[src/rtl/pll_reset_sequencer.sv]
// pll_reset_sequencer
// Turns the PLL lock flag into staged, synchronous, active-high resets for one
// clock domain. Release order is SDRAM controller, then CPU/cache, then
// peripherals. All three resets re-assert together on lock loss. Lock-loss
// events seen after the first release are counted, saturating at 255.
module pll_reset_sequencer #(
   parameter int SYNC_STAGES        = 2,
   parameter int LOCK_STABLE_CYCLES = 1024,
   parameter int STAGE_GAP_CYCLES   = 16
) (
   input  logic       clock_i,
   input  logic       reset_i,
   input  logic       pll_locked_i,
   output logic       rst_sdram_ctrl_o,
   output logic       rst_cpu_o,
   output logic       rst_periph_o,
   output logic       ready_o,
   output logic [7:0] lock_loss_count_o
);

   localparam int CNT_MAX = (LOCK_STABLE_CYCLES > STAGE_GAP_CYCLES) ?
                            LOCK_STABLE_CYCLES : STAGE_GAP_CYCLES;
   // Keep at least one bit so the counter exists when both lengths are 1.
   localparam int CNT_W   = (CNT_MAX > 1) ? $clog2(CNT_MAX) : 1;
   localparam logic [CNT_W-1:0] LOCK_LAST = CNT_W'(LOCK_STABLE_CYCLES - 1);
   localparam logic [CNT_W-1:0] GAP_LAST  = CNT_W'(STAGE_GAP_CYCLES - 1);

   typedef enum logic [2:0] {
      ST_WAIT_LOCK,
      ST_STABLE,
      ST_REL_SDRAM,
      ST_REL_CPU,
      ST_RUN
   } state_t;

   logic [SYNC_STAGES-1:0] sync_q;
   logic                   locked_s;
   state_t                 state_q, state_d;
   logic [CNT_W-1:0]       cnt_q, cnt_d;
   logic [7:0]             loss_cnt_q, loss_cnt_d;
   logic                   rst_sdram_q, rst_cpu_q, rst_periph_q, ready_q;

   // Bring the asynchronous lock flag into the clock domain.
   always_ff @(posedge clock_i) begin
      if (reset_i) begin
         sync_q <= '0;
      end else begin
         sync_q <= {sync_q[SYNC_STAGES-2:0], pll_locked_i};
      end
   end

   assign locked_s = sync_q[SYNC_STAGES-1];

   // State, stage counter and lock-loss counter registers.
   always_ff @(posedge clock_i) begin
      if (reset_i) begin
         state_q    <= ST_WAIT_LOCK;
         cnt_q      <= '0;
         loss_cnt_q <= 8'd0;
      end else begin
         state_q    <= state_d;
         cnt_q      <= cnt_d;
         loss_cnt_q <= loss_cnt_d;
      end
   end

   // Next-state logic; lock loss after release wins over any stage advance.
   always_comb begin
      state_d    = state_q;
      cnt_d      = cnt_q + 1'b1;
      loss_cnt_d = loss_cnt_q;
      case (state_q)
         ST_WAIT_LOCK: begin
            cnt_d = '0;
            if (locked_s) begin
               state_d = ST_STABLE;
            end
         end
         ST_STABLE: begin
            if (!locked_s) begin
               state_d = ST_WAIT_LOCK;
               cnt_d   = '0;
            end else if (cnt_q == LOCK_LAST) begin
               state_d = ST_REL_SDRAM;
               cnt_d   = '0;
            end
         end
         ST_REL_SDRAM, ST_REL_CPU, ST_RUN: begin
            if (state_q == ST_RUN) begin
               cnt_d = '0;
            end
            if (!locked_s) begin
               state_d = ST_WAIT_LOCK;
               cnt_d   = '0;
               if (loss_cnt_q != 8'hFF) begin
                  loss_cnt_d = loss_cnt_q + 8'd1;
               end
            end else if (state_q != ST_RUN && cnt_q == GAP_LAST) begin
               state_d = (state_q == ST_REL_SDRAM) ? ST_REL_CPU : ST_RUN;
               cnt_d   = '0;
            end
         end
         default: begin
            state_d = ST_WAIT_LOCK;
            cnt_d   = '0;
         end
      endcase
   end

   // Reset outputs are decoded from the next state so they move on the same
   // edge as the state change while still coming straight from flops.
   always_ff @(posedge clock_i) begin
      if (reset_i) begin
         rst_sdram_q  <= 1'b1;
         rst_cpu_q    <= 1'b1;
         rst_periph_q <= 1'b1;
         ready_q      <= 1'b0;
      end else begin
         rst_sdram_q  <= (state_d == ST_WAIT_LOCK) || (state_d == ST_STABLE);
         rst_cpu_q    <= !((state_d == ST_REL_CPU) || (state_d == ST_RUN));
         rst_periph_q <= (state_d != ST_RUN);
         ready_q      <= (state_d == ST_RUN);
      end
   end

   assign rst_sdram_ctrl_o  = rst_sdram_q;
   assign rst_cpu_o         = rst_cpu_q;
   assign rst_periph_o      = rst_periph_q;
   assign ready_o           = ready_q;
   assign lock_loss_count_o = loss_cnt_q;

endmodule
[config.mk]
export PLATFORM = asap7
export DESIGN_NAME = pll_reset_sequencer
export DESIGN_NICKNAME = d
export VERILOG_FILES = /design/src/rtl/pll_reset_sequencer.sv
export SDC_FILE = /design/constraint.sdc
export NUM_CORES = 1
export LEC_CHECK = 0
export CORE_MARGIN = 1.5
export CORE_UTILIZATION = 30
export CORNER = TC
export DETAILED_ROUTE_END_ITERATION = 16
export DONT_BUFFER_PORTS = 1
export GPL_TIMING_DRIVEN = 0
export PLACE_DENSITY = 0.55
export RECOVER_POWER = 50
export SKIP_CTS_REPAIR_TIMING = 1
export SLEW_MARGIN = 10
export SYNTH_ARGS = -nofsm -noshare
export SYNTH_HDL_FRONTEND = slang
export SYNTH_SLANG_ARGS = --single-unit
[constraint.sdc]
# times in ps, capacitances in fF
create_clock -name clock_i -period 660 [get_ports clock_i]
set_input_delay 198 -clock clock_i [delete_from_list [all_inputs] [get_ports clock_i]]
set_output_delay 198 -clock clock_i [all_outputs]
set_load 10 [all_outputs]
# Word level (Yosys, flattened, before mapping)
# Index checks and enable logic that the tools add are counted.
# totals
in_bits	3
elab_cells	44
reg_bits	27
# op_classes
n_addsub	2
bitwise	1
n_mux	13
eq_ne	12
reduce_logical	8
# op_table
op	count
$mux W10	5
$pmux W10 S2	1
$mux W3	6
$add A10 B1 Y10 const B	1
$eq A10 B10 Y1 const B	1
$eq A10 B4 Y1 const B	1
$eq A3 B2 Y1 const B	3
$pmux W3 S3	1
$add A8 B1 Y8 const B	1
$ne A8 B8 Y1 const B	1
$eq A3 B1 Y1 const B	2
$eq A3 B3 Y1 const B	2
$logic_not A3 Y1	2
$ne A3 B3 Y1 const B	2
$reduce_and A3 Y1	1
$reduce_or A3 Y1	1
$logic_or A1 B1 Y1	2
$logic_and A1 B1 Y1	1
$logic_not A1 Y1	1
$not A1 Y1	1

# Logic depth before layout (Yosys ltp)
# Gate-level depths: netlist (run 1).
# logic_depth
word_depth	8
mapped_depth	6
ltp_nobuf	5

# Worst setup path before layout (run 1)
# Ideal clock, no wire load.
# synth_timing
kind	in2reg
startpoint	input reset_i
endpoint	register cnt_q[2]
n_path_buf	1
arrival_time_ps	362.1
slack_ps	277.5
path_stages	5
cell_sequence	BUFx2 -> INVx1 -> AND4x1 -> AO32x1 -> AND3x1
# synth_rtl
element	line	rtl
from (decl)	12	input logic reset_i,
to (signal assigned)	62	cnt_q <= cnt_d;
to (decl)	39	logic [CNT_W-1:0] cnt_q, cnt_d;

==> results of run 1 <==
-- final cells by class --
| type | instances | area [um^2] | area share |
|---|---|---|---|
| Inverter | 19 | 0.8311 | 0.04381 |
| Clock inverter | 1 | 0.07290 | 0.003843 |
| Sequential cell | 26 | 7.582 | 0.3997 |
| Tap cell | 54 | 1.575 | 0.08301 |
| Multi-Input combinational cell | 85 | 8.471 | 0.4466 |
| Clock buffer | 3 | 0.2187 | 0.01153 |
| Buffer | 3 | 0.2187 | 0.01153 |
-- layout by cell type (no fill, tap or decap), drive strengths merged, types with 3 or more instances in the layout --
| master | netlist | routed |
|---|---|---|
| AND2 | 6 | 6 |
| AND3 | 11 | 11 |
| AND4 | 5 | 5 |
| AO21 | 8 | 8 |
| BUF | 3 | 6 |
| DFFHQN | 26 | 26 |
| INV | 19 | 20 |
| NAND2 | 14 | 14 |
| NOR2 | 5 | 5 |
| OA211 | 4 | 4 |
| OAI21 | 3 | 3 |
| OR2 | 6 | 6 |
| OR3 | 4 | 4 |
| OR4 | 3 | 3 |
| OR5 | 4 | 4 |
-- routing by layer --
metal	routed length (um)	global-route usage	up-vias
M3	126	0.05806	38
M7	0	0	-
M5	8	0.01013	0
M6	0	0	0
M2	115	0.06574	580
M1	-	-	462
M4	16	0.01161	11
-- registers in the layout, indices dropped and copies added, names as in the netlist --
register,count
rst_cpu_o,1
rst_periph_o,1
lock_loss_count_o,8
state_q,3
rst_sdram_ctrl_o,1
sync_q,2
cnt_q,10
-- where the power goes --
| group | internal, mW | switching [mW] | total, mW | leakage [nW] |
|---|---|---|---|---|
| Combinational | 0.000449 | 0.000863 | 0.00132 | 9.95 |
| Sequential | 0.0463 | 0.000244 | 0.0466 | 5.68 |
| Clock | 0.00540 | 0.0145 | 0.0199 | 0.281 |
| Total | 0.0521 | 0.0156 | 0.0678 | 15.9 |
-- final timing paths --
check                     endpoint  cells past startpoint
hold / removal           sync_q[1]                      1
hold reg to reg          sync_q[1]                      1
setup reg to reg  rst_sdram_ctrl_o                      5
setup / recovery           ready_o                      1
-- cells by family (layout without fill, tap and decap cells) --
kind of cell,after synthesis,count (layout)
buffers and inverters,22,26
XOR/XNOR,2,2
AND/OR/NAND/NOR,61,61
AO/OA/AOI/OAI,22,22
flip-flops,26,26
-- stage by stage --
step	power, mW	std cells
6_report	0.06779	191
5_1_grt	0.06954	191
4_1_cts	0.06862	191
3_5_place_dp	0.05006	187
3_3_place_gp	0.05004	187
2_1_floorplan	0.04986	133
==> results.json, run 1 <==
{
  "async_reset_ff_frac": 0,
  "cp_num_buf_inv": 1,
  "synth_area_leaders": "DFFHQNx1, NAND2x1, AND3x1, INVx1, AO21x1",
  "postSynthCellCount": 133,
  "cp.arrival_ps": 207,
  "min_period_over_period": 0.6143,
  "grt_overflow": 0,
  "crit_chain": "INVx1",
  "dpl-instance-area_um2": 18.68,
  "drc": 0,
  "grt_start_max_net_pins": 16,
  "area_delta_synth_final_pct": 10.91,
  "first_iter_violations": 27,
  "fill_cells": 260,
  "drive_above_1_share": 0.1971,
  "die_y_um": 10.55,
  "vias": 1091,
  "grtUsageTotal": 0.02998,
  "synth.cell_area_um2": 17.10,
  "finalHoldViolations": 0,
  "nets": 141,
  "drt_wl_total_um": 266,
  "utilization": 0.3467,
  "hold_ws_ps": 48.47,
  "clk_path_buf_depth": 2,
  "rr_startpoint": "cnt_q[0]",
  "critPathLaunch": "state_q[2]",
  "start_kind": "register",
  "grt_pass1_wl_um": 434,
  "fin_setup_tns_ps": 0,
  "cap_violations": 0,
  "yosysWarningCount": 1,
  "cpMaxStageDelayCell": "DFFHQNx1",
  "firstDrtPassIters": 2,
  "leakagePower_nw": 15.91,
  "io_buffers": 0,
  "synthSimpleGateAreaFrac": 0.3384,
  "setup_viol": 0,
  "p_per_area_mw_per_mm2": 3574,
  "cts-root-buf": "BUFx2",
  "maxSlewHeadroom": 0.6178,
  "crit_path_end_kind": "output port",
  "grt_pass1_vias": 1021,
  "crit_path_max_incr_delay_ps": 83,
  "ys_seq_area_frac": 0.4433,
  "postRouteAntennaNets": 0,
  "vias_per_cell": 5.712,
  "avgSynthCellArea_um2": 0.1286,
  "reg2reg_slack_ps": 332,
  "synth_cell_types": 23,
  "die-area_um2": 111.3,
  "skew_ps": 6.972,
  "run_status": "finished clean",
  "holdCritStartpoint": "sync_q[0]",
  "final-max-slew-violation-count": 0,
  "synth-seq-cells": 26,
  "path_class": "register to output port",
  "cp_top_family": "flip-flops",
  "clock_sinks": 26,
  "die_w_um": 10.55,
  "htreeDepth": 1,
  "cts_buffers": 3,
  "netlist.area_leader.share": 0.4433,
  "pin_count": 15,
  "worstMarginPinSlew_ps": 122.3,
  "setup_slack_ps": 254.6,
  "synth_commonest_cells": "DFFHQNx1, INVx1, NAND2x1",
  "yosysTopAreaCell": "DFFHQNx1",
  "dp_slack_ps": 251.0,
  "synth_comb_area_leader": "simple AND/OR/NAND/NOR gates",
  "synth_flop_cell": "DFFHQNx1",
  "yosysMostFrequentCell": "DFFHQNx1",
  "wire_per_inst_um": 1.393,
  "globalplace.congestion": 0.5052,
  "cp_max_fo": 8,
  "start_util": 0.3125,
  "vdd_ir_drop_max_mv": 0.7866,
  "synth_adder_area_share": 0,
  "syn_nets": 136,
  "clk_latency_ps": 53,
  "required_ps": 462,
  "rows": 27,
  "cts_tree": "done",
  "coreArea_um2": 54.72,
  "design_area_um2": 18.97,
  "hpwlAfterDp_um": 201.8,
  "synth-compound-area-share": 0.1381,
  "hold_path_class": "register to register",
  "min_period_ps": 405.4,
  "n_antenna_cell": 0,
  "rsz0062_at_grt": "false",
  "clk_pin_slew_ps": 48,
  "fmax_ghz": 2.466,
  "synth_xor_area_frac": 0.01876
}
(Power assumes the default switching activity.)
==> run 2: changes to the inputs <==
--- a/config.mk
+++ b/config.mk
@@ -5,6 +5,7 @@
 export SDC_FILE = /design/constraint.sdc
 export NUM_CORES = 1
 export LEC_CHECK = 0
+export ABC_AREA = 1
 export CORE_MARGIN = 1.5
 export CORE_UTILIZATION = 30
 export CORNER = TC
==> constraint.sdc (replaced) <==
# times in ps, capacitances in fF
create_clock -name clock_i -period 415 [get_ports clock_i]
set_input_delay 124.5 -clock clock_i [delete_from_list [all_inputs] [get_ports clock_i]]
set_output_delay 124.5 -clock clock_i [all_outputs]
set_load 10 [all_outputs]
==> results.json, run 2 <==
{
  "run_status": "finished clean",
  "fill_cells": 303,
  "syn_nets": 156,
  "finalHoldViolations": 0,
  "crit_path_max_incr_delay_ps": 69,
  "final-max-slew-violation-count": 0,
  "drc": 0,
  "cp_top_family": "simple AND/OR/NAND/NOR gates",
  "netlist.area_leader.share": 0.3678,
  "r2r-end": "lock_loss_count_o[0]",
  "min_period_ps": 320.8,
  "postRouteAntennaNets": 0,
  "yosysMostFrequentCell": "DFFHQNx1",
  "die_w_um": 11.29,
  "synth_cell_types": 25,
  "worstMarginPinSlew_ps": 134.6,
  "cts_buffers": 3,
  "cap_violations": 0,
  "vias_per_cell": 5.060,
  "synth.cell_area_um2": 20.62,
  "globalplace.congestion": 0.5187,
  "io_buffers": 0,
  "grt_pass1_vias": 1213,
  "hold_depth": 1,
  "total_power_uw": 108.2,
  "fin_setup_tns_ps": 0,
  "cpMaxStageDelayCell": "INVx1",
  "n_antenna_cell": 0,
  "grtUsageTotal": 0.03135,
  "yosysTopAreaCell": "DFFHQNx1",
  "die-area_um2": 127.4,
  "clk_latency_ps": 52,
  "avgSynthCellArea_um2": 0.1347,
  "final_cell_mix": "DFFHQNx1, NOR2x1, INVx1, AOI21x1, NAND2x1",
  "largest_reg_flops": 10,
  "start_util": 0.3081,
  "fmax_ghz": 3.117,
  "holdCritStartpoint": "sync_q[0]",
  "synth_area_leaders": "DFFHQNx1, NOR2x1, AOI21x1, XOR2x2, OAI21x1",
  "cp_max_fo": 6,
  "reg2reg_slack_ps": 94,
  "first_iter_violations": 23,
  "crit_chain": "INVx1 > OR2x4 > AOI21x1 > INVx2 > NOR2x2 > AND2x2 > NOR2x2",
  "synth-seq-cells": 26,
  "htreeDepth": 1,
  "leakagePower_nw": 18.87,
  "vdd_ir_drop_max_mv": 1.440,
  "area_delta_synth_final_pct": 9.123,
  "wire_per_inst_um": 1.355,
  "multi_input_area_um2": 11.72,
  "grt_pass1_wl_um": 520,
  "dp_slack_ps": 110.6,
  "rsz0062_at_grt": "false",
  "async_reset_ff_frac": 0,
  "rr_startpoint": "state_q[2]",
  "regMostFlops": "cnt_q",
  "cts_tree": "done",
  "clock_sinks": 26,
  "synth_commonest_cells": "DFFHQNx1, NOR2x1, INVx1",
  "path_class": "register to register",
  "pin_count": 15,
  "drt_wl_total_um": 294,
  "clk_pin_slew_ps": 47,
  "design_area_um2": 22.50,
  "hold_ws_ps": 48.33,
  "postSynthCellCount": 153,
  "hold_path_class": "register to register",
  "timing.critical_path.mode_cell": "NOR2x2",
  "ff2ff_path_depth": 7,
  "p_per_area_mw_per_mm2": 4808,
  "rows": 30,
  "regArea_um2": 7.582,
  "required_ps": 460,
  "dpl-instance-area_um2": 22.37,
  "die_y_um": 11.29,
  "yosysWarningCount": 1,
  "grt_overflow": 0,
  "layout_commonest_cell": "DFFHQNx1",
  "holdPathEnd": "sync_q[1]",
  "clk_path_buf_depth": 2,
  "cp.arrival_ps": 366,
  "crit_path_end_kind": "register",
  "drive_above_1_share": 0.2675,
  "coreArea_um2": 66.92,
  "min_period_over_period": 0.7731,
  "cp_num_buf_inv": 2,
  "hpwlAfterDp_um": 246.7,
  "ys_seq_area_frac": 0.3678,
  "firstDrtPassIters": 3,
  "cts-root-buf": "BUFx2",
  "nets": 161,
  "start_kind": "register",
  "grt_start_max_net_pins": 16,
  "setup_viol": 0,
  "skew_ps": 6.163,
  "maxSlewHeadroom": 0.5793,
  "vias": 1098,
  "setup_slack_ps": 94.17,
  "synth_flop_cell": "DFFHQNx1"
}
-- run 2: worst max path at each step --
stage	slack, ps	depth (start not counted)	startpoint	endpoint
2_1_floorplan	134	5	reset_i	rst_cpu_o
3_3_place_gp	111	5	reset_i	rst_sdram_ctrl_o
4_1_cts	96	1	lock_loss_count_o[0]	lock_loss_count_o[0]
6_report	94	7	state_q[2]	lock_loss_count_o[0]
5_1_grt	81	7	state_q[2]	lock_loss_count_o[0]
3_5_place_dp	111	5	reset_i	rst_cpu_o
-- run 2: cells by family after synthesis --
kind of cell,synth area share
AO/OA/AOI/OAI,0.1669
XOR/XNOR,0.1011
buffers and inverters,0.05799
flip-flops,0.3678
AND/OR/NAND/NOR,0.3062
-- run 2: cell type report --
| class | count | area share |
|---|---|---|
| buffer | 1 | 0.003240 |
| tap | 60 | 0.07777 |
| multi-input combinational | 103 | 0.5211 |
| sequential | 26 | 0.3370 |
| inverter | 23 | 0.04796 |
| clock inverter | 1 | 0.003240 |
| clock buffer | 3 | 0.009721 |
-- run 2: report_power, final --
group | internal [mW] | switching [mW]
Combinational | 0.000795 | 0.00167
Sequential | 0.0736 | 0.000393
Clock | 0.00858 | 0.0231
-- run 2: worst reg2reg max path, stage delays in order (launching register included) --
cell	delay, ps
DFFHQNx1	68
INVx1	70
OR2x4	59
AOI21x1	21
INVx2	27
NOR2x2	28
AND2x2	30
NOR2x2	11
-- run 2: metrics by stage --
step | util | std cells
floorplan | - | 153
global placement | 0.3342 | 213
detailed placement | 0.3342 | 213
CTS | 0.3386 | 217
global route | 0.3362 | 217
finish | 0.3362 | 217
-- run 2: layer usage --
metal  track usage  wire length, um  vias to the layer above
M3         0.06529              146                       28
M2         0.05781              108                      578
M5        0.005312               10                        0
M4         0.02376               28                       11
M7               0                0                        -
M1               -                -                      481
M6               0                0                        0
==> run 3: changes to the inputs <==
--- a/config.mk
+++ b/config.mk
@@ -5,7 +5,7 @@
 export SDC_FILE = /design/constraint.sdc
 export NUM_CORES = 1
 export LEC_CHECK = 0
-export ABC_AREA = 1
+export ABC_AREA = 0
 export CORE_MARGIN = 1.5
 export CORE_UTILIZATION = 30
 export CORNER = TC
==> constraint.sdc (replaced) <==
# times in ps, capacitances in fF
create_clock -name clock_i -period 321 [get_ports clock_i]
set_input_delay 96.3 -clock clock_i [delete_from_list [all_inputs] [get_ports clock_i]]
set_output_delay 96.3 -clock clock_i [all_outputs]
set_load 10 [all_outputs]
==> results.json, run 3 (synthesis results as in run 1) <==
{
  "crit_path_max_incr_delay_ps": 74,
  "coreArea_um2": 54.72,
  "utilization": 0.3547,
  "cap_violations": 0,
  "vias_per_cell": 5.709,
  "hpwlAfterDp_um": 201.8,
  "total_power_uw": 139.5,
  "maxSlewHeadroom": 0.6178,
  "crit_chain": "OR5x1 > OR5x1 > OR2x2 > OR5x1 > OA211x2",
  "setup_slack_ps": 10.76,
  "dpl-instance-area_um2": 18.68,
  "drt_wl_total_um": 270,
  "min_period_ps": 310.2,
  "top_layer": "M5",
  "finalHoldViolations": 0,
  "m4_length_um": 13,
  "final-max-slew-violation-count": 0,
  "start_kind": "register",
  "clock_sinks": 26,
  "cts_tree": "done",
  "dp_slack_ps": -5.330,
  "area_delta_synth_final_pct": 13.47,
  "pin_count": 15,
  "rows": 27,
  "p_per_area_mw_per_mm2": 7191,
  "grt_overflow": 0,
  "io_buffers": 0,
  "vias": 1119,
  "htreeDepth": 1,
  "design_area_um2": 19.41,
  "die_y_um": 10.55,
  "clk_pin_slew_ps": 48,
  "fmax_ghz": 3.223,
  "fill_cells": 266,
  "drive_above_1_share": 0.2254,
  "skew_ps": 6.670,
  "cts-root-buf": "BUFx2",
  "clk_path_buf_depth": 2,
  "hold_path_class": "input port to register",
  "regMostFlops": "cnt_q",
  "wire_per_inst_um": 1.378,
  "die-area_um2": 111.3,
  "die_w_um": 10.55,
  "largest_reg_flops": 10,
  "clk_latency_ps": 53,
  "grtUsageTotal": 0.02998,
  "final_cell_mix": "DFFHQNx1, INVx1, NAND2x1, AND3x1, AO21x1",
  "layout_commonest_cell": "DFFHQNx1",
  "wirelength_m2_um": 118,
  "crit_path_end_kind": "register",
  "cts_buffers": 3,
  "timing.critical_path.mode_cell": "OR5x1",
  "setup_viol": 0,
  "first_iter_violations": 30,
  "cpMaxStageDelayCell": "DFFHQNx1",
  "cp.arrival_ps": 366,
  "globalplace.congestion": 0.5052,
  "worstMarginPinSlew_ps": 122.3,
  "start_util": 0.3125,
  "min_period_over_period": 0.9665,
  "vdd_ir_drop_max_mv": 1.619,
  "run_status": "finished clean",
  "nets": 146,
  "grt_start_max_net_pins": 16,
  "postRouteAntennaNets": 0,
  "path_class": "register to register",
  "required_ps": 377,
  "grt_pass1_vias": 1021,
  "grt_pass1_wl_um": 434,
  "leakagePower_nw": 16.95,
  "firstDrtPassIters": 2,
  "cp_max_fo": 6,
  "wl_m3_um": 130,
  "drc": 0,
  "rsz0062_at_grt": "false",
  "n_antenna_cell": 0
}
[run 3: cell count changes in the layout (fill, tap and decap cells not counted), sizes merged, moves of 7 or more]
cell,change
NOR2,-23
BUF,+7
AND3,+9
OAI21,-7
XOR2,-8
AOI21,-12
[run 3: layout make-up]
| class | instances | area (um^2) | share of cell area |
|---|---|---|---|
| buffer | 3 | 0.2187 | 0.01127 |
| clock buffer | 3 | 0.2187 | 0.01127 |
| tap | 54 | 1.575 | 0.08114 |
| inverter | 19 | 0.8311 | 0.04282 |
| multi-input combinational | 85 | 8.471 | 0.4365 |
| clock inverter | 1 | 0.07290 | 0.003757 |
| sequential | 26 | 7.582 | 0.3907 |
| timing repair buffer | 5 | 0.4374 | 0.02254 |
[run 3: worst paths after layout]
path	start	endpoint	slack, ps	cells past startpoint
hold reg to reg	sync_q[0]	sync_q[1]	48	1
setup / recovery	cnt_q[0]	rst_sdram_ctrl_o	11	5
setup reg to reg	cnt_q[0]	rst_sdram_ctrl_o	11	5
hold / removal	pll_locked_i	sync_q[0]	36	1
[run 3: worst max-delay path: cells and delay by family, from the launching register on]
kind             cells  cell delay (ps)
AO/OA/AOI/OAI        1               40
flip-flops           1               74
AND/OR/NAND/NOR      4              200
[run 3: report_power, final]
| part | switching, mW | leakage (nW) | internal [mW] |
|---|---|---|---|
| logic | 0.00180 | 11.0 | 0.000953 |
| registers | 0.000500 | 5.68 | 0.0952 |
| clock network | 0.0300 | 0.281 | 0.0111 |
| total | 0.0323 | 17.0 | 0.107 |
[run 3: per-layer routing]
metal / global-route usage / vias to the layer above
M6: 0 / 0
M3: 0.05806 / 35
M4: 0.01161 / 11
M1: - / 472
M7: 0 / -
M5: 0.01013 / 0
M2: 0.06574 / 601
[run 3: through the flow]
stage / hold slack (ps) / cells / setup TNS, ps
after floorplan: 48.62 / 133 / 0
after global placement: 49.32 / 187 / -4.219
after detailed placement: 49.72 / 187 / -5.330
after CTS: 34.53 / 191 / -5.535
after global routing: 31.86 / 196 / 0
final: 36.47 / 196 / 0
